## src/rtl/pipe_hazard_unit.sv

```systemverilog
// rtl/pipe_hazard_unit.sv - ID-stage forwarding, stall, flush and multiplier scoreboard
// Optional stall counter built only when HAZARD_PERF_EN is defined.
module pipe_hazard_unit #(
  parameter int REG_ADDR_W = 5,
  parameter int MUL_LAT    = 4,
  parameter int CNT_W      = 3,
  parameter int PERF_W     = 32
) (
  input  logic                  clk,
  input  logic                  rst,
  input  logic [REG_ADDR_W-1:0] d_rs,
  input  logic [REG_ADDR_W-1:0] d_rt,
  input  logic                  d_use_rs,
  input  logic                  d_use_rt,
  input  logic                  d_is_branch,
  input  logic                  d_branch_ne,
  input  logic                  rs_rt_equ,
  input  logic                  d_is_mul,
  input  logic [REG_ADDR_W-1:0] d_des,
  input  logic [REG_ADDR_W-1:0] e_des,
  input  logic [REG_ADDR_W-1:0] m_des,
  input  logic                  e_write_reg,
  input  logic                  m_write_reg,
  input  logic                  e_mem_to_reg,
  input  logic                  m_mem_to_reg,
  output logic [1:0]            fwd_a,
  output logic [1:0]            fwd_b,
  output logic                  write_pc_ir,
  output logic                  bubble,
  output logic                  flush_if,
  output logic                  mul_busy,
  output logic [PERF_W-1:0]     stall_cycles
);

  typedef enum logic {RUN, MUL_WAIT} state_t;

  state_t                  state;
  logic [CNT_W-1:0]        mul_cnt;
  logic [REG_ADDR_W-1:0]   mul_des;

  logic rs_nz, rt_nz, des_nz;
  logic e_match_rs, e_match_rt, m_match_rs, m_match_rt;
  logic load_use, br_dep, mul_dep, stall, taken;

  assign rs_nz  = (d_rs  != '0);
  assign rt_nz  = (d_rt  != '0);
  assign des_nz = (d_des != '0);

  // A zero specifier never matches, so r0 can neither forward nor stall.
  assign e_match_rs = d_use_rs & e_write_reg & rs_nz & (e_des == d_rs);
  assign e_match_rt = d_use_rt & e_write_reg & rt_nz & (e_des == d_rt);
  assign m_match_rs = d_use_rs & m_write_reg & rs_nz & (m_des == d_rs);
  assign m_match_rt = d_use_rt & m_write_reg & rt_nz & (m_des == d_rt);

  assign load_use = (e_match_rs | e_match_rt) & e_mem_to_reg;
  assign br_dep   = d_is_branch & (e_match_rs | e_match_rt);

  assign mul_dep = (state == MUL_WAIT) &
                   (d_is_mul |
                    (d_use_rs & rs_nz & (d_rs == mul_des)) |
                    (d_use_rt & rt_nz & (d_rt == mul_des)) |
                    (des_nz & (d_des == mul_des)));

  assign stall = (load_use | br_dep | mul_dep) & ~rst;
  assign taken = d_is_branch & (d_branch_ne ? ~rs_rt_equ : rs_rt_equ);

  always_comb begin
    fwd_a = 2'b00;
    if (!rst) begin
      if (e_match_rs && !e_mem_to_reg) fwd_a = 2'b01;
      else if (m_match_rs)             fwd_a = m_mem_to_reg ? 2'b11 : 2'b10;
    end
  end

  always_comb begin
    fwd_b = 2'b00;
    if (!rst) begin
      if (e_match_rt && !e_mem_to_reg) fwd_b = 2'b01;
      else if (m_match_rt)             fwd_b = m_mem_to_reg ? 2'b11 : 2'b10;
    end
  end

  assign write_pc_ir = ~stall;
  assign bubble      = stall;
  assign flush_if    = taken & ~stall & ~rst;
  assign mul_busy    = (state == MUL_WAIT) & ~rst;

  // A stalled multiply must not claim the scoreboard; it retries next cycle.
  always_ff @(posedge clk) begin
    if (rst) begin
      state   <= RUN;
      mul_cnt <= '0;
      mul_des <= '0;
    end else begin
      case (state)
        RUN: begin
          if (d_is_mul && !stall) begin
            mul_cnt <= CNT_W'(MUL_LAT - 1);
            mul_des <= d_des;
            state   <= MUL_WAIT;
          end
        end
        MUL_WAIT: begin
          mul_cnt <= mul_cnt - CNT_W'(1);
          if (mul_cnt == CNT_W'(1)) state <= RUN;
        end
        default: state <= RUN;
      endcase
    end
  end

`ifdef HAZARD_PERF_EN
  logic [PERF_W-1:0] perf_cnt;

  always_ff @(posedge clk) begin
    if (rst)                          perf_cnt <= '0;
    else if (stall && perf_cnt != '1) perf_cnt <= perf_cnt + PERF_W'(1);
  end

  assign stall_cycles = perf_cnt;
`else
  assign stall_cycles = '0;
`endif

endmodule

```

## config.mk

```make
export PLATFORM = asap7
export DESIGN_NAME = pipe_hazard_unit
export DESIGN_NICKNAME = d
export VERILOG_FILES = /design/src/rtl/pipe_hazard_unit.sv
export SDC_FILE = /design/constraint.sdc
export NUM_CORES = 1
export LEC_CHECK = 0
export BUFFER_PORTS_ARGS = -buffer_cell BUFx2_ASAP7_75t_R
export CORE_ASPECT_RATIO = 0.6
export CORE_MARGIN = 1
export CORE_UTILIZATION = 48
export CORNER = WC
export CTS_CLUSTER_DIAMETER = 15
export DETAILED_ROUTE_END_ITERATION = 7
export HOLD_SLACK_MARGIN = 8.0
export PLACE_DENSITY = 0.8
export SLEW_MARGIN = 20
export SYNTH_ARGS = -nofsm -noshare
export SYNTH_HDL_FRONTEND = slang
export SYNTH_SLANG_ARGS = --single-unit
```

## constraint.sdc

```tcl
# times in ps, capacitances in fF
create_clock -name clk -period 510 [get_ports clk]
set_input_delay 102 -clock clk [delete_from_list [all_inputs] [get_ports clk]]
set_output_delay 102 -clock clk [all_outputs]
set_load 2 [all_outputs]
```

## asap7_excerpts/config.mk

```make
# Excerpt of asap7/config.mk
# A value set with ?= is a default, which the design's own settings replace.
export DONT_USE_CELLS          = *x1p*_ASAP7* *xp*_ASAP7*
export DONT_USE_CELLS          += SDF* ICG*
export IO_PLACER_H             ?= M4
export IO_PLACER_V             ?= M5
export PLACE_DENSITY ?= 0.60
export MIN_ROUTING_LAYER       ?= M2
export MIN_CLK_ROUTING_LAYER   ?= M4
export MAX_ROUTING_LAYER       ?= M7
```

## asap7_excerpts/tech.lef

```lef
# Excerpt of asap7/lef/asap7_tech_1x_201209.lef
LAYER M2
  TYPE ROUTING ;
  DIRECTION HORIZONTAL ;
  WIDTH 0.018 ;
  PITCH 0.045 0.036 ;
END M2
LAYER M3
  TYPE ROUTING ;
  DIRECTION VERTICAL ;
  PITCH 0.036 ;
  WIDTH 0.018 ;
END M3
LAYER M4
  TYPE ROUTING ;
  DIRECTION HORIZONTAL ;
  PITCH 0.048 ;
  WIDTH 0.024 ;
END M4
LAYER M5
  TYPE ROUTING ;
  DIRECTION VERTICAL ;
  PITCH 0.048 ;
  WIDTH 0.024 ;
END M5
LAYER M6
  TYPE ROUTING ;
  DIRECTION HORIZONTAL ;
  PITCH 0.064 ;
  WIDTH 0.032 ;
END M6
LAYER M7
  TYPE ROUTING ;
  DIRECTION VERTICAL ;
  PITCH 0.064 ;
  WIDTH 0.032 ;
  TYPE ROUTING ;
  DIRECTION VERTICAL ;
END M7
# Excerpt of asap7/lef/asap7sc7p5t_28_R_1x_220121a.lef
SITE asap7sc7p5t
  CLASS CORE ;
  SIZE 0.054 BY 0.270 ;
END asap7sc7p5t
```

## asap7_excerpts/setRC.tcl

```tcl
# Excerpt of asap7/setRC.tcl
# Resistance in kohm and capacitance in fF, per um of wire. Final timing uses extracted values instead.
set_layer_rc -layer M2 -resistance 4.62311E-02 -capacitance 1.84542E-01
set_layer_rc -layer M3 -resistance 3.63251E-02 -capacitance 1.53955E-01
set_layer_rc -layer M4 -resistance 2.03083E-02 -capacitance 1.89434E-01
set_layer_rc -layer M5 -resistance 1.93005E-02 -capacitance 1.71593E-01
set_layer_rc -layer M6 -resistance 1.18619E-02 -capacitance 1.76146E-01
set_layer_rc -layer M7 -resistance 1.25311E-02 -capacitance 1.47030E-01
set_wire_rc -signal -resistance 3.23151E-02 -capacitance 1.73323E-01
set_wire_rc -clock -resistance 5.13971E-02 -capacitance 1.44549E-01
```

## asap7_excerpts/cells.lib

```liberty
/* Parts of the Liberty data used for synthesis and timing (excerpt, values as in the source). It
   holds, for a selection of cell families, the type with the most instances after synthesis of run
   1. It also covers part of the worst setup path after synthesis of run 1. Delay tables are given
   for some arcs of that path, cut to the rows and columns near its slews and loads. Of an arc's
   conditions, only those that set its delay on the path are kept. The other tables are samples, cut
   to their first index points. Units and nominal conditions, the same in each file, are given once.
   Everything else is left out. */
/* asap7/lib/NLDM/asap7sc7p5t_AO_RVT_SS_nldm_211120.lib.gz */
library (asap7sc7p5t_AO_RVT_SS_nldm_211120) {
  delay_model : table_lookup;
  capacitive_load_unit (1,ff);
  leakage_power_unit : "1pW";
  time_unit : "1ps";
  voltage_unit : "1V";
  input_threshold_pct_fall : 50;
  input_threshold_pct_rise : 50;
  nom_temperature : 100;
  nom_voltage : 0.63;
  output_threshold_pct_fall : 50;
  output_threshold_pct_rise : 50;
  slew_lower_threshold_pct_fall : 10;
  slew_lower_threshold_pct_rise : 10;
  slew_upper_threshold_pct_fall : 90;
  slew_upper_threshold_pct_rise : 90;
  operating_conditions (PVT_0P63V_100C) {
    process : 1;
    temperature : 100;
    voltage : 0.63;
  }
  lu_table_template (delay_template_7x7_x1) {
    variable_1 : input_net_transition;
    variable_2 : total_output_net_capacitance;
  }
  cell (AO21x2_ASAP7_75t_R) {
    area : 0.10206;
    pin (Y) {
      direction : output;
      function : "(A1 * A2) + (B)";
      max_capacitance : 92.16;
      timing () {
        related_pin : "B";
        timing_sense : positive_unate;
        timing_type : combinational;
        when : "(!A1 * A2)";
        cell_fall (delay_template_7x7_x1) {
          index_1 ("5, 10, 20");
          index_2 ("2.88, 5.76");
          values ( \
            "43.774, 52.4978", \
            "45.0613, 53.7826", \
            "47.4237, 56.1538" \
          );
        }
      }
    }
    pin (A1) {
      direction : input;
      capacitance : 0.514953;
    }
    pin (A2) {
      direction : input;
      capacitance : 0.529686;
    }
    pin (B) {
      direction : input;
      capacitance : 0.530288;
    }
  }
}
/* asap7/lib/NLDM/asap7sc7p5t_INVBUF_RVT_SS_nldm_220122.lib.gz */
library (asap7sc7p5t_INVBUF_RVT_SS_nldm_211120) {
  cell (BUFx2_ASAP7_75t_R) {
    area : 0.0729;
    leakage_power () {
      value : 1885.9;
    }
    pin (Y) {
      direction : output;
      function : "A";
      max_capacitance : 92.16;
    }
    pin (A) {
      direction : input;
      capacitance : 0.5065;
    }
  }
  cell (INVx1_ASAP7_75t_R) {
    area : 0.04374;
    leakage_power () {
      value : 707.158;
    }
    pin (Y) {
      direction : output;
      function : "!A";
      max_capacitance : 46.08;
    }
    pin (A) {
      direction : input;
      capacitance : 0.578766;
    }
  }
}
/* asap7/lib/NLDM/asap7sc7p5t_SEQ_RVT_SS_nldm_220123.lib */
library (asap7sc7p5t_SEQ_RVT_SS_nldm_220123) {
  power_lut_template (passive_power_template_7x1) {
    variable_1 : input_transition_time;
  }
  cell (DFFHQNx1_ASAP7_75t_R) {
    area : 0.2916;
    leakage_power () {
      value : 3148.24;
    }
    pin (QN) {
      direction : output;
      function : "IQN";
      max_capacitance : 46.08;
    }
    pin (CLK) {
      direction : input;
      capacitance : 0.446638;
      internal_power () {
        when : "(!D * !QN)";
        fall_power (passive_power_template_7x1) {
          index_1 ("5, 10");
          values ( \
            "0.451302, 0.449199" \
          );
        }
      }
    }
    pin (D) {
      direction : input;
      capacitance : 0.524726;
    }
    ff (IQN,IQNN) {
      clocked_on : "CLK";
      next_state : "!D";
    }
  }
}
/* asap7/lib/NLDM/asap7sc7p5t_SIMPLE_RVT_SS_nldm_211120.lib.gz */
library (asap7sc7p5t_SIMPLE_RVT_SS_nldm_211120) {
  lu_table_template (delay_template_7x7_x1) {
    variable_1 : input_net_transition;
    variable_2 : total_output_net_capacitance;
  }
  cell (AND4x2_ASAP7_75t_R) {
    area : 0.11664;
    pin (Y) {
      direction : output;
      function : "(A * B * C * D)";
      max_capacitance : 92.16;
      timing () {
        related_pin : "B";
        timing_sense : positive_unate;
        timing_type : combinational;
        cell_fall (delay_template_7x7_x1) {
          index_1 ("10, 20");
          index_2 ("1.44, 2.88, 5.76");
          values ( \
            "27.1755, 31.6253, 39.3154", \
            "30.8959, 35.3208, 43.0195" \
          );
        }
      }
    }
    pin (A) {
      direction : input;
      capacitance : 0.551918;
    }
    pin (B) {
      direction : input;
      capacitance : 0.510145;
    }
    pin (C) {
      direction : input;
      capacitance : 0.506516;
    }
    pin (D) {
      direction : input;
      capacitance : 0.524189;
    }
  }
  cell (NAND2x2_ASAP7_75t_R) {
    area : 0.1458;
    pin (Y) {
      direction : output;
      function : "(!A) + (!B)";
      max_capacitance : 92.16;
      timing () {
        related_pin : "A";
        timing_sense : negative_unate;
        timing_type : combinational;
        cell_rise (delay_template_7x7_x1) {
          index_1 ("20, 40");
          index_2 ("1.44, 2.88");
          values ( \
            "20.1572, 24.9434", \
            "26.9107, 32.4294" \
          );
        }
      }
    }
    pin (A) {
      direction : input;
      capacitance : 1.79122;
    }
    pin (B) {
      direction : input;
      capacitance : 1.91095;
    }
  }
  cell (OR4x1_ASAP7_75t_R) {
    area : 0.10206;
    pin (Y) {
      direction : output;
      function : "(A) + (B) + (C) + (D)";
      max_capacitance : 46.08;
      timing () {
        related_pin : "D";
        timing_sense : positive_unate;
        timing_type : combinational;
        cell_fall (delay_template_7x7_x1) {
          index_1 ("5, 10");
          index_2 ("0.72, 1.44");
          values ( \
            "56.8821, 63.1783", \
            "57.9101, 64.2198" \
          );
        }
      }
    }
    pin (A) {
      direction : input;
      capacitance : 0.553988;
    }
    pin (B) {
      direction : input;
      capacitance : 0.50988;
    }
    pin (C) {
      direction : input;
      capacitance : 0.505853;
    }
    pin (D) {
      direction : input;
      capacitance : 0.524946;
    }
  }
  cell (XNOR2x2_ASAP7_75t_R) {
    area : 0.16038;
    leakage_power () {
      value : 3279.96;
    }
    pin (Y) {
      direction : output;
      function : "(A * B) + (!A * !B)";
      max_capacitance : 92.16;
    }
    pin (A) {
      direction : input;
      capacitance : 0.902191;
    }
    pin (B) {
      direction : input;
      capacitance : 0.858791;
    }
  }
}
```

* Word-level counts from Yosys, hierarchy flattened
Index checks and enable logic that the tools add are counted.
** Word-level totals
- Output and inout bits :: 40
- Word-level logic and storage cells :: 70
- Register bits :: 9
- Bits of input ports :: 37
** Cells by class
- Bitwise gates (word level) :: 35
- Eq/ne operators :: 9
- Muxes and demuxes :: 13
- Add/subtract/negate cells :: 1
- Reductions and logical operators :: 9
** Operators with widths (count)
- $eq A5 B5 Y1 :: 7
- $and A1 B1 Y1 :: 25
- $reduce_bool A5 Y1 :: 3
- $mux W2 :: 6
- $or A1 B1 Y1 :: 6
- $pmux W3 S2 :: 1
- $mux W1 :: 4
- $not A1 Y1 :: 4
- $eq A3 B1 Y1 const B :: 1
- $logic_and A1 B1 Y1 :: 3
- $mux W3 :: 1
- $sub A3 B1 Y3 const B :: 1
- $logic_not A1 Y1 :: 2
- $ne A2 B2 Y1 const B :: 1
- $pmux W1 S2 :: 1
- $reduce_and A2 Y1 :: 1

* Depth between registers and ports, before layout
Gate-level depths: netlist of run 1.
- Depth in word-level cells :: 13
- Gate-level depth with buffers :: 7
- Gate-level depth less buffers :: 6

* Least setup slack after synthesis of run 1
OpenSTA, ideal clock, no wires.
- Kind :: input to output
- Start :: input port d_rt[4]
- End :: output port flush_if
- Arrival time :: 375.8 ps
- Stages :: 6
- Data required time :: 408.0 ps
- Setup slack :: 32.2 ps
- Buffers on the path :: 0
- Path through :: OR4x1 OA21x2 AND4x2 AO21x2 NAND2x2 AND5x1
** Between the ends
- Longest elaborated chain between the ends :: 11
- Elaborated cells on any way between the ends :: 19
- Classes of those cells :: 2 x eq/ne; 16 x bitwise; 1 x reduce/logical
** Ends and longest elaborated chain
- start, declared :: line 12 : input logic [REG_ADDR_W-1:0] d_rt,
- $reduce_bool A5 Y1 :: line 46 : assign rt_nz = (d_rt != '0);
- $and A1 B1 Y1 (on tied branches) (2 in a row) :: line 51, 61
- $or A1 B1 Y1 (on tied branches) :: line 55, 56, 60
- $and A1 B1 Y1 (tied with other cells) :: line 55 : assign load_use = (e_match_rs | e_match_rt) & e_mem_to_reg;
- $or A1 B1 Y1 or $and A1 B1 Y1 (tied branches) :: line 64, 58
- $or A1 B1 Y1 (*) :: line 64 : assign stall = (load_use | br_dep | mul_dep) & ~rst;
- $and A1 B1 Y1 (*) :: line 64
- $not A1 Y1 (*) :: line 85 : assign flush_if = taken & ~stall & ~rst;
- $and A1 B1 Y1 (*) (2 in a row) :: line 85
- end, declared :: line 30 : output logic flush_if,
Every way passes the cells marked *; elsewhere a longest branch is shown, timed or not.

* Worst setup path in the final report of run 1
- Start :: register mul_des[0]
- End :: output port flush_if
** Between the ends
- Longest elaborated chain between the ends :: 11
- Elaborated cells on any way between the ends :: 15
- Classes of those cells :: 3 x eq/ne; 12 x bitwise
** Ends and longest elaborated chain
- start, declared :: line 39 : logic [REG_ADDR_W-1:0] mul_des;
- start signal, assigned :: line 99 : mul_des <= d_des;
- $eq A5 B5 Y1 :: line 60 : (d_use_rs & rs_nz & (d_rs == mul_des)) |
- $and A1 B1 Y1 :: line 60
- $or A1 B1 Y1 :: line 59 : (d_is_mul |
- $or A1 B1 Y1 :: line 60
- $or A1 B1 Y1 (*) :: line 61 : (d_use_rt & rt_nz & (d_rt == mul_des)) |
- $and A1 B1 Y1 (*) :: line 58 : assign mul_dep = (state == MUL_WAIT) &
- $or A1 B1 Y1 (*) :: line 64
- $and A1 B1 Y1 (*) :: line 64
- $not A1 Y1 (*) :: line 85
- $and A1 B1 Y1 (*) (2 in a row) :: line 85
Marks and branches as above.

* Use of the excerpt's cells after synthesis of run 1
** Cells by type
- BUFx2 :: count 35, total area 2.552 µm²
- XNOR2x2 :: count 16, total area 2.566 µm²
- INVx1 :: count 16, total area 0.700 µm²
- DFFHQNx1 :: count 9, total area 2.624 µm²
- AO21x2 :: count 5, total area 0.510 µm²
- OR4x1 :: count 3, total area 0.306 µm²
- AND4x2 :: count 2, total area 0.233 µm²
- NAND2x2 :: count 1, total area 0.146 µm²
- types not in the excerpt (24) :: count 79, total area 9.681 µm²
- all cells :: count 166, total area 19.318 µm²

* Worst setup path after synthesis of run 1, arc by arc
OpenSTA, ideal clock, no wires.
** Launch
- Kind :: input to output
- Input arrival :: 102.0 ps
** Arcs
- OR4x1 :: pins D to Y, edges fall to fall, input transition 0.0 ps, output load 0.54 fF, cell delay 54.3 ps
- OA21x2 :: pins A2 to Y, edges fall to fall, input transition 20.5 ps, output load 1.47 fF, cell delay 40.5 ps
- AND4x2 :: pins B to Y, edges fall to fall, input transition 18.0 ps, output load 1.88 fF, cell delay 31.5 ps
- AO21x2 :: pins B to Y, edges fall to fall, input transition 16.2 ps, output load 3.51 fF, cell delay 48.4 ps
- NAND2x2 :: pins A to Y, edges fall to rise, input transition 28.0 ps, output load 2.61 fF, cell delay 27.0 ps
- AND5x1 :: pins D to Y, edges rise to rise, input transition 32.8 ps, output load 2.00 fF, cell delay 72.0 ps
** At the end point
- Arrival time :: 375.8 ps
- Data required time :: 408.0 ps
- Setup slack :: 32.2 ps

==> flow_summary_export.csv, run 1 <==
group,metric,value,unit
drt,detail_route.first_pass.iterations,2,
timing,finalCritPeriodShare,103,%
global_routing,global_route_wire_length_before_repair,733,um
min_path,hold_path.class,"primary input to flop",
yosys,yosysTopAreaCellShare,13.6,%
timing,worst_slew_pin_slew,79.1,ps
status,violations,"setup timing",
timing,clock.fmax,1900,MHz
floorplan,start_util,51.6,%
setup_path,crit_chain,"XOR2x2 -> AND4x1 -> AND4x1 -> AOI211x1 -> AND5x1 -> BUFx3",
floorplan,design.portCount,77,
power,power,0.0715,mW
timing,timing.hold.ws,118,ps
floorplan,die_y,6.91,um
timing,finalClockSkew,4.68,ps
timing,setup_viol,2,
clock_network,cts.sinks,9,
global_routing,overflow,0,
setup_path,path_class,"flop to output port",
timing,totalNegativeSetupSlack,-26.9,ps
cells_and_area,postLayoutCellArea,24.7,um^2
placement,dpl_cell_area,23.8,um^2
min_path,hold_path_depth,3,
power,seq_power_share,30.8,%
clock_network,root_buffer,"BUFx2_ASAP7_75t_R",
drt,route.antenna.remaining_nets,0,
placement,pre_cts_slack,-18.2,ps
cells_and_area,final_net_count,277,
drt,drc,0,
placement,io_buffer_count,44,
setup_path,critical_path.top_delay_family,"simple AND/OR/NAND/NOR gates",
clock_network,clock_tree.buffer_depth,2,
floorplan,core.rowCount,17,
yosys,synth-seq-area-share,13.6,%
status,status,"finished with violations",
setup_path,startpoint_type,"flop",
yosys,avgSynthCellArea,0.116,um^2
setup_path,crit_path_frequent_cell,"AND4x1_ASAP7_75t_R",
setup_path,cp_endpoint_kind,"output port",
global_routing,via_count_of_the_first_global_routing_pass,1704,
yosys,synth.ff_latch_count,9,
yosys,synth_top_flop_cell,"DFFHQNx1_ASAP7_75t_R",
power,total_leakage_power,270,nW
drt,wl_per_cell,1.66,um
floorplan,die_area,70.5,um^2
power,netSwitchingPower,0.0250,mW
power,switching_share,34.9,%
cells_and_area,final_core_util,65.9,%
drt,first_iter_violations,22,
timing,final-max-slew-violation-count,0,
yosys,ys_types,32,
power,vdd.ir_drop.worst,1120,uV
flow_run,cap_violations,0,
setup_path,worstPathMaxFanout,4,
setup_path,cp.required,408,ps
yosys,async_flop_share,0,%
timing,hold_violations,0,
floorplan,fp.coreArea,37.4,um^2
timing,fin_ws,-15.1,ps
cells_and_area,drive_above_1_share,53.6,%
clock_network,cts_hold_repair.buffers,0,
power,power_frac_clock,17.0,%
yosys,area_leader_netlist,"DFFHQNx1_ASAP7_75t_R",
yosys,syn_inst,166,
timing,max_slew_margin,75.3,%
clock_network,cts.reportedPaths.clkPinSlew,31,ps
setup_path,slowest_stage,"DFFHQNx1_ASAP7_75t_R",
timing,grt_setup_unrepaired,"yes",
global_routing,grt_use_total,8.24,%
power,power.combinational.fraction,52.2,%
clock_network,clock_latency_on_the_worst_skew_pair,58,ps
clock_network,clock_tree.htree_level_count,1,
yosys,ys_warn_count,1,
cells_and_area,antenna_diode_instance_count,0,
clock_network,tritoncts_clock_tree,"built",
setup_path,reg2regPathDepth,5,
setup_path,arrival,423,ps
cells_and_area,final_cells,273,
cells_and_area,area_growth,27.6,%
setup_path,timing.critical_path.depth,6,
clock_network,cts_made_buffers,3,
yosys,synthesis.area,19.3,um^2
placement,place.detailed.instances,263,
setup_path,critPathMaxStageDelay,104,ps
setup_path,worst-path-buf-inv,1,
yosys,synth.top_cells.by_area,"DFFHQNx1_ASAP7_75t_R, XNOR2x2_ASAP7_75t_R, BUFx2_ASAP7_75t_R",
placement,place.detailed.hpwl,407,um
floorplan,floorplan.die.width,10.2,um
power,power_per_cell_area,2900,mW/mm^2
timing,period_needed,525,ps
drt,viasPerCell,6.21,
drt,route.final.wire_length,454,um
placement,finalWeightedCongestion,0.554,
power,internal_power,0.0463,mW
drt,num_vias,1694,
global_routing,largest_net_degree_at_the_start_of_global_routing,13,
sequential cells by signal (all words and copies together), names as in the netlist:
name and count:
mul_des 5, mul_cnt 3, state 1
worst register-to-register path, stage by stage (launching register included):
cell and delay [ps]:
DFFHQNx1_ASAP7_75t_R 89, BUFx2_ASAP7_75t_R 63, INVx1_ASAP7_75t_R 33, AND3x1_ASAP7_75t_R 46
XNOR2x2_ASAP7_75t_R 57, AOI211x1_ASAP7_75t_R 21
logic make-up (layout without fill, tap and decap cells):
kind of cell           Yosys count  in the layout  share of synthesized area [%]
XOR/XNOR                        32             32                           26.6
AO/OA/AOI/OAI                   29             29                           19.7
flip-flops                       9              9                           13.6
AND/OR/NAND/NOR                 41             41                           20.5
buffers and inverters           54             96                           19.4
other                            1             32                          0.226
path summary, 6_finish.rpt:
check                           slack, ps    endpoint        from
worst max-delay path                  -15    flush_if  mul_des[0]
worst max register to register        179  mul_cnt[2]       state
worst min-delay path                  118  mul_cnt[2]         rst
worst min register to register        125  mul_cnt[0]  mul_cnt[0]
power by group through the flow:
stage,logic [mW],clock network [mW],registers (mW)
3_3_place_gp,0.0352,0,0.0226
2_1_floorplan,0.0283,0,0.0226
4_1_cts,0.0371,0.0121,0.0220
3_5_place_dp,0.0356,0,0.0226
5_1_grt,0.0390,0.0128,0.0222
6_report,0.0374,0.0122,0.0220
cell usage in the layout (no fill, tap or decap):
| cell | instances |
|---|---|
| BUFx2_ASAP7_75t_R | 70 |
| TIELOx1_ASAP7_75t_R | 32 |
| INVx1_ASAP7_75t_R | 16 |
| XNOR2x2_ASAP7_75t_R | 16 |
| XOR2x2_ASAP7_75t_R | 15 |
| AND3x1_ASAP7_75t_R | 9 |
| BUFx3_ASAP7_75t_R | 9 |
| DFFHQNx1_ASAP7_75t_R | 9 |
| AND4x1_ASAP7_75t_R | 8 |
| NOR2x1_ASAP7_75t_R | 5 |
| AO21x2_ASAP7_75t_R | 5 |
| NAND2x1_ASAP7_75t_R | 5 |
| OA21x2_ASAP7_75t_R | 4 |
| AOI221x1_ASAP7_75t_R | 4 |
| OR4x1_ASAP7_75t_R | 3 |
| AND5x1_ASAP7_75t_R | 3 |
| AO21x1_ASAP7_75t_R | 3 |
| AOI211x1_ASAP7_75t_R | 3 |
| AOI21x1_ASAP7_75t_R | 3 |
| AOI22x1_ASAP7_75t_R | 2 |
| AND4x2_ASAP7_75t_R | 2 |
| AO32x1_ASAP7_75t_R | 2 |
| AND2x2_ASAP7_75t_R | 2 |
| OR3x1_ASAP7_75t_R | 2 |
| XNOR2x1_ASAP7_75t_R | 1 |
| OA211x2_ASAP7_75t_R | 1 |
| OA222x2_ASAP7_75t_R | 1 |
| NAND2x2_ASAP7_75t_R | 1 |
| OAI21x1_ASAP7_75t_R | 1 |
| OR2x2_ASAP7_75t_R | 1 |
| BUFx6f_ASAP7_75t_R | 1 |
cell type report:
type | instances | area [um^2]
clock buffer | 4 | 0.292
multi-input combinational | 102 | 12.9
timing repair buffer | 76 | 5.74
tie | 32 | 1.40
tap | 34 | 0.991
sequential | 9 | 2.62
inverter | 16 | 0.700
fill | 240 | 12.8
timing repair:
action,CTS,global route
setup buffers,7,0
endpoints found under the setup margin,3,6
pin swaps,14,4
resized for setup,5,3
layer usage:
metal / track usage (%) / wire length (um) / vias up
M5: 3.27 / 34 / 0
M1: - / - / 651
M7: 0 / 0 / -
M3: 13.7 / 174 / 153
M4: 4.28 / 66 / 47
M2: 19.5 / 179 / 843
M6: 0 / 0 / 0
synth_stat cells (2+ instances only):
library cell / instances
AO21x2_ASAP7_75t_R: 5
NAND2x1_ASAP7_75t_R: 5
AOI21x1_ASAP7_75t_R: 3
XNOR2x2_ASAP7_75t_R: 16
AOI221x1_ASAP7_75t_R: 4
AO21x1_ASAP7_75t_R: 3
AND3x1_ASAP7_75t_R: 9
OR3x1_ASAP7_75t_R: 2
INVx1_ASAP7_75t_R: 16
AND5x1_ASAP7_75t_R: 3
AOI22x1_ASAP7_75t_R: 2
XOR2x2_ASAP7_75t_R: 15
BUFx2_ASAP7_75t_R: 35
AOI211x1_ASAP7_75t_R: 3
AND4x2_ASAP7_75t_R: 2
OA21x2_ASAP7_75t_R: 4
OR4x1_ASAP7_75t_R: 3
AO32x1_ASAP7_75t_R: 2
AND4x1_ASAP7_75t_R: 8
DFFHQNx1_ASAP7_75t_R: 9
NOR2x1_ASAP7_75t_R: 5
AND2x2_ASAP7_75t_R: 2
No activity file was read; power rests on OpenSTA's default activity.
==> inputs of run 2 (changes only) <==
--- a/config.mk
+++ b/config.mk
@@ -8,12 +8,13 @@
 export BUFFER_PORTS_ARGS = -buffer_cell BUFx2_ASAP7_75t_R
 export CORE_ASPECT_RATIO = 0.6
 export CORE_MARGIN = 1
-export CORE_UTILIZATION = 48
+export CORE_UTILIZATION = 43
 export CORNER = WC
 export CTS_CLUSTER_DIAMETER = 15
 export DETAILED_ROUTE_END_ITERATION = 7
 export HOLD_SLACK_MARGIN = 8.0
-export PLACE_DENSITY = 0.8
+export PLACE_DENSITY = 0.75
+export REMOVE_ABC_BUFFERS = 1
 export SLEW_MARGIN = 20
 export SYNTH_ARGS = -nofsm -noshare
 export SYNTH_HDL_FRONTEND = slang
==> constraint.sdc (replaced) <==
# times in ps, capacitances in fF
create_clock -name clk -period 430 [get_ports clk]
set_input_delay 86 -clock clk [delete_from_list [all_inputs] [get_ports clk]]
set_output_delay 86 -clock clk [all_outputs]
set_load 2 [all_outputs]
==> run 2 against run 1 <==
  * The run still ends with setup timing unresolved
  * Critical path depth is the same
  * Cell count is 2.6% higher
  * Clock skew down 1.4 ps
  * Combinational power grew 37%
  * Worst setup slack worse by 65 ps
==> flow_summary_export.csv, run 2 (synthesis results as in run 1) <==
group,metric,value,unit
timing,finalClockSkew,3.23,ps
cells_and_area,final_net_count,282,
floorplan,start_util,46.3,%
cells_and_area,n_fill_cell,221,
global_routing,overflow,0,
cells_and_area,mostFrequentLayoutCell,"BUFx2_ASAP7_75t_R",
placement,io_buffer_count,44,
power,vdd.ir_drop.worst,1400,uV
timing,fin_ws,-79.6,ps
cells_and_area,largest_register,"mul_des",
floorplan,fp.coreArea,41.7,um^2
timing,timing.hold.ws,102,ps
timing,worst_slew_pin_slew,78.9,ps
setup_path,critical_path.reg2reg.startpoint,"state",
placement,finalWeightedCongestion,0.518,
clock_network,clock_tree.buffer_depth,2,
power,total_leakage_power,353,nW
drt,num_vias,1679,
timing,grt_setup_unrepaired,"yes",
setup_path,startpoint_type,"flop",
cells_and_area,antenna_diode_instance_count,0,
cells_and_area,area_growth,45.7,%
floorplan,design.portCount,77,
global_routing,via_count_of_the_first_global_routing_pass,1675,
clock_network,clock_latency_on_the_worst_skew_pair,58,ps
timing,max_slew_margin,75.3,%
placement,dpl_cell_area,24.3,um^2
drt,route.final.wire_length,500,um
setup_path,cp.required,344,ps
drt,drc,0,
clock_network,cts.sinks,9,
clock_network,tritoncts_clock_tree,"built",
drt,first_iter_violations,21,
cells_and_area,drive_above_1_share,56.6,%
cells_and_area,largest_reg_flops,5,
status,violations,"setup timing",
power,power_per_cell_area,3260,mW/mm^2
timing,period_needed,510,ps
global_routing,largest_net_degree_at_the_start_of_global_routing,13,
min_path,hold_path.class,"primary input to flop",
drt,wl_per_cell,1.79,um
timing,finalCritPeriodShare,119,%
floorplan,die_y,7.19,um
setup_path,worst_setup_path_startpoint,"mul_des[0]",
floorplan,die_area,76.6,um^2
global_routing,global_route_wire_length_before_repair,765,um
drt,route.antenna.remaining_nets,0,
cells_and_area,postLayoutCellArea,28.1,um^2
timing,hold_violations,0,
setup_path,worstPathMaxFanout,4,
timing,final-max-slew-violation-count,0,
drt,viasPerCell,6.00,
cells_and_area,largestRegisters,"mul_des (5), mul_cnt (3), state (1)",
cells_and_area,mostFrequentLayoutCells,"BUFx2_ASAP7_75t_R, TIELOx1_ASAP7_75t_R, XNOR2x2_ASAP7_75t_R, BUFx6f_ASAP7_75t_R, XOR2x2_ASAP7_75t_R",
floorplan,floorplan.die.width,10.7,um
min_path,worst_hold_startpoint,"rst",
timing,setup_viol,6,
global_routing,grt_use_total,8.02,%
drt,detail_route.first_pass.iterations,2,
flow_run,cap_violations,0,
clock_network,cts_made_buffers,3,
clock_network,cts.reportedPaths.clkPinSlew,29,ps
floorplan,core.rowCount,18,
setup_path,cp_endpoint_kind,"output port",
status,status,"finished with violations",
placement,place.detailed.hpwl,400,um
setup_path,path_class,"flop to output port",
clock_network,clock_tree.htree_level_count,1,
clock_network,root_buffer,"BUFx2_ASAP7_75t_R",
setup_path,arrival,424,ps
timing,clock.fmax,1960,MHz
-- run 2: cell types whose count changed in the layout (fill, tap and decap cells not counted), sizes merged --
cell / previous run / this run
BUF: 80 / 85
-- run 2: cell type report --
type	instances	area, um^2	share of cell area [%]
flip-flops and latches	9	2.62	9.33
repair buffers	81	8.94	31.8
inverters	16	0.758	2.69
multi-input cells	102	13.1	46.5
clock buffers	4	0.292	1.04
well taps	36	1.05	3.73
tie cells	32	1.40	4.97
-- run 2: path summary, 6_finish.rpt --
kind | endpoint | slack (ps) | cells after the start
setup / recovery | flush_if | -80 | 6
setup reg to reg | mul_cnt[2] | 101 | 5
hold / removal | mul_cnt[2] | 102 | 3
hold reg to reg | mul_cnt[1] | 125 | 2
-- run 2: metrics by stage --
stage          setup TNS (ps)  util (%)  worst slack, ps  instances  power (mW)
3_5_place_dp             -312      58.3            -66.2        272      0.0701
4_1_cts                  -270      66.5            -84.8        280      0.0905
6_report                 -257      67.4            -79.6        280      0.0918
5_1_grt                  -319      67.4            -95.1        280      0.0951
3_3_place_gp             -293      58.3            -65.0        272      0.0697
2_1_floorplan           -41.9         -            -36.0        159      0.0550
-- run 2: routing by layer --
| metal | GRT usage [%] | wire, um |
|---|---|---|
| M5 | 3.63 | 37 |
| M7 | 0 | 0 |
| M2 | 19.2 | 196 |
| M4 | 3.95 | 65 |
| M6 | 0 | 0 |
| M3 | 12.9 | 200 |
-- run 2: what timing repair did --
action | CTS | global route
resized for setup | 78 | 8
setup buffers | 4 | 2
setup endpoints to repair | 7 | 7
pin swaps | 17 | 17
hold buffers | 0 | 0
-- run 2: critical path, cell delays in order, from the launching register on --
cell and delay (ps):
DFFHQNx1_ASAP7_75t_R 105, XOR2x2_ASAP7_75t_R 61, AND4x1_ASAP7_75t_R 48, AND4x1_ASAP7_75t_R 47, AOI211x1_ASAP7_75t_R 27, AND5x1_ASAP7_75t_R 47
BUFx3_ASAP7_75t_R 29
-- run 2: power by group --
part	total [mW]	leakage, nW	switching, mW	internal [mW]
combinational	0.0514	324	0.0204	0.0306
sequential	0.0261	25.6	0.00293	0.0231
clock	0.0144	3.77	0.00708	0.00731
total	0.0918	353	0.0304	0.0610
==> inputs of run 3 (changes only) <==
==> constraint.sdc (replaced) <==
# times in ps, capacitances in fF
create_clock -name clk -period 430 [get_ports clk]
set_input_delay 64.5 -clock clk [delete_from_list [all_inputs] [get_ports clk]]
set_output_delay 64.5 -clock clk [all_outputs]
set_load 2 [all_outputs]
==> run 3 against run 2 <==
  * The flow still finishes with violations (setup timing)
  * Sequential share of layout area rose by 1.3 points
  * Worst setup slack gained 22 ps
  * Critical path depth is the same
  * Worst hold slack worse by 23 ps
  * Combinational power decreased by 14%
  * Non-clock buffer count down 6
  * Clock power is 3% lower
  * Count of clock-buffer cells in the layout unchanged
  * Largest cell class unchanged
==> flow_summary_export.csv, run 3 (synthesis results as in run 1) <==
group,metric,value,unit
drt,route.final.wire_length,447,um
timing,finalCritPeriodShare,113,%
setup_path,timing.critical_path.depth,6,
clock_network,root_buffer,"BUFx2_ASAP7_75t_R",
setup_path,startpoint_type,"flop",
timing,clock.fmax,2050,MHz
floorplan,design.portCount,77,
setup_path,slowest_stage,"DFFHQNx1_ASAP7_75t_R",
power,power_frac_clock,16.5,%
floorplan,fp.coreArea,41.7,um^2
clock_network,clock_tree.htree_level_count,1,
timing,fin_ws,-57.5,ps
cells_and_area,mostFrequentLayoutCells,"BUFx2_ASAP7_75t_R, TIELOx1_ASAP7_75t_R, INVx1_ASAP7_75t_R, XNOR2x2_ASAP7_75t_R, XOR2x2_ASAP7_75t_R",
timing,final-max-slew-violation-count,0,
clock_network,tritoncts_clock_tree,"built",
timing,hold_violations,0,
drt,m4WireLength,67,um
floorplan,die_y,7.19,um
setup_path,critical_path.reg2reg.startpoint,"state",
drt,num_vias,1667,
cells_and_area,area_growth,27.5,%
power,vdd.ir_drop.worst,1690,uV
timing,finalClockSkew,3.58,ps
setup_path,ff2ff_setup_slack,102,ps
setup_path,critPathMaxStageDelay,105,ps
cells_and_area,n_fill_cell,252,
cells_and_area,largest_register,"mul_des",
floorplan,die_area,76.6,um^2
setup_path,cp_endpoint_kind,"output port",
timing,grt_setup_unrepaired,"yes",
clock_network,cts.sinks,9,
drt,route.antenna.remaining_nets,0,
setup_path,worst_setup_path_startpoint,"mul_des[0]",
setup_path,arrival,423,ps
drt,drc,0,
placement,pre_cts_slack,-20.1,ps
clock_network,cts.reportedPaths.clkPinSlew,26,ps
placement,finalWeightedCongestion,0.516,
clock_network,cts_made_buffers,3,
setup_path,worst-path-buf-inv,1,
power,netSwitchingPower,0.0290,mW
clock_network,cts_hold_repair.buffers,0,
status,status,"finished with violations",
global_routing,global_route_wire_length_before_repair,717,um
setup_path,critical_path.top_delay_family,"simple AND/OR/NAND/NOR gates",
timing,period_needed,488,ps
clock_network,clock_latency_on_the_worst_skew_pair,57,ps
global_routing,largest_net_degree_at_the_start_of_global_routing,13,
setup_path,crit_path_end,"flush_if",
clock_network,clock_tree.buffer_depth,2,
status,violations,"setup timing",
global_routing,overflow,0,
setup_path,worstPathMaxFanout,4,
cells_and_area,drive_above_1_share,53.4,%
setup_path,cp.required,366,ps
placement,dpl_cell_area,23.9,um^2
power,power.combinational.fraction,52.4,%
placement,place.detailed.hpwl,396,um
flow_run,cap_violations,0,
global_routing,grt_use_total,7.30,%
cells_and_area,mostFrequentLayoutCell,"BUFx2_ASAP7_75t_R",
drt,wirelength_m2,178,um
setup_path,crit_path_frequent_cell,"AND4x1_ASAP7_75t_R",
floorplan,core.rowCount,18,
timing,worst_slew_pin_slew,79.1,ps
setup_path,crit_chain,"XOR2x2 -> AND4x1 -> AND4x1 -> AOI211x1 -> AND5x1 -> BUFx3",
power,total_leakage_power,267,nW
cells_and_area,largest_reg_flops,5,
cells_and_area,postLayoutCellArea,24.6,um^2
setup_path,path_class,"flop to output port",
power,power,0.0841,mW
setup_path,critical_path.reg2reg.endpoint,"mul_cnt[2]",
timing,setup_viol,3,
power,internal_power,0.0548,mW
timing,max_slew_margin,75.3,%
placement,io_buffer_count,44,
drt,routed_m3_length,164,um
floorplan,floorplan.die.width,10.7,um
min_path,hold_path.class,"primary input to flop",
global_routing,via_count_of_the_first_global_routing_pass,1666,
placement,place.detailed.instances,266,
cells_and_area,final_core_util,59.0,%
cells_and_area,largestRegisters,"mul_des (5), mul_cnt (3), state (1)",
drt,first_iter_violations,27,
cells_and_area,multi_input_comb_area,12.9,um^2
cells_and_area,final_cells,274,
floorplan,start_util,46.3,%
cells_and_area,antenna_diode_instance_count,0,
cells_and_area,sequential_cell_area,2.62,um^2
power,seq_power_share,31.1,%
drt,wl_per_cell,1.63,um
drt,detail_route.first_pass.iterations,2,
setup_path,reg2regPathDepth,5,
power,power_per_cell_area,3410,mW/mm^2
drt,viasPerCell,6.08,
cells_and_area,final_net_count,276,
power,switching_share,34.5,%
## run 3: cell types whose count changed in the layout (fill, tap and decap cells not counted), sizes merged
| cell | delta |
|---|---|
| BUF | -6 |
## run 3: power by group through the flow
stage	Combinational, mW	Sequential [mW]	Clock [mW]
final	0.0441	0.0261	0.0139
after global routing	0.0461	0.0263	0.0148
after CTS	0.0436	0.0261	0.0141
after detailed placement	0.0424	0.0268	0
after global placement	0.0420	0.0267	0
after floorplan	0.0276	0.0275	0
## run 3: metal layers
layer,vias up,GRT usage (%),part of all wire (%)
M7,-,0,0
M6,0,0,0
M5,0,3.29,8.3
M4,45,3.58,15
M3,153,11.5,37
M2,820,17.7,40
M1,649,-,-
## run 3: worst min path at each step
| stage | startpoint | end | slack, ps | depth (start not counted) |
|---|---|---|---|---|
| floorplan | rst | mul_cnt[2] | 58 | 1 |
| global placement | mul_des[2] | mul_des[2] | 113 | 1 |
| detailed placement | mul_des[0] | mul_des[0] | 116 | 1 |
| CTS | rst | mul_des[3] | 79 | 3 |
| global route | rst | mul_des[3] | 81 | 3 |
| finish | rst | mul_des[3] | 79 | 3 |
## run 3: per-stage QoR
step / setup TNS [ps] / hold WS (ps)
after floorplan: 0 / 57.5
after global placement: -41.9 / 113
after detailed placement: -41.7 / 116
after CTS: -156 / 79.4
after global routing: -192 / 80.5
final: -155 / 79.0
## run 3: cell type report
cell class | instances | area share [%]
Clock buffer | 4 | 1.18
Inverter | 16 | 2.84
Multi-Input combinational cell | 102 | 52.4
Sequential cell | 9 | 10.7
Tap cell | 36 | 4.26
Tie cell | 32 | 5.68
Timing Repair Buffer | 75 | 23.0
## run 3: repair_timing
action                                  CTS  global route
gates resized for setup                   4             2
setup buffers                             3             1
pin swaps                                 9             2
endpoints found under the setup margin    3             5
## run 3: worst min-delay path: cells and delay by family
family                 cells  cell delay [ps]
AO/OA/AOI/OAI              1               34
buffers and inverters      2               58
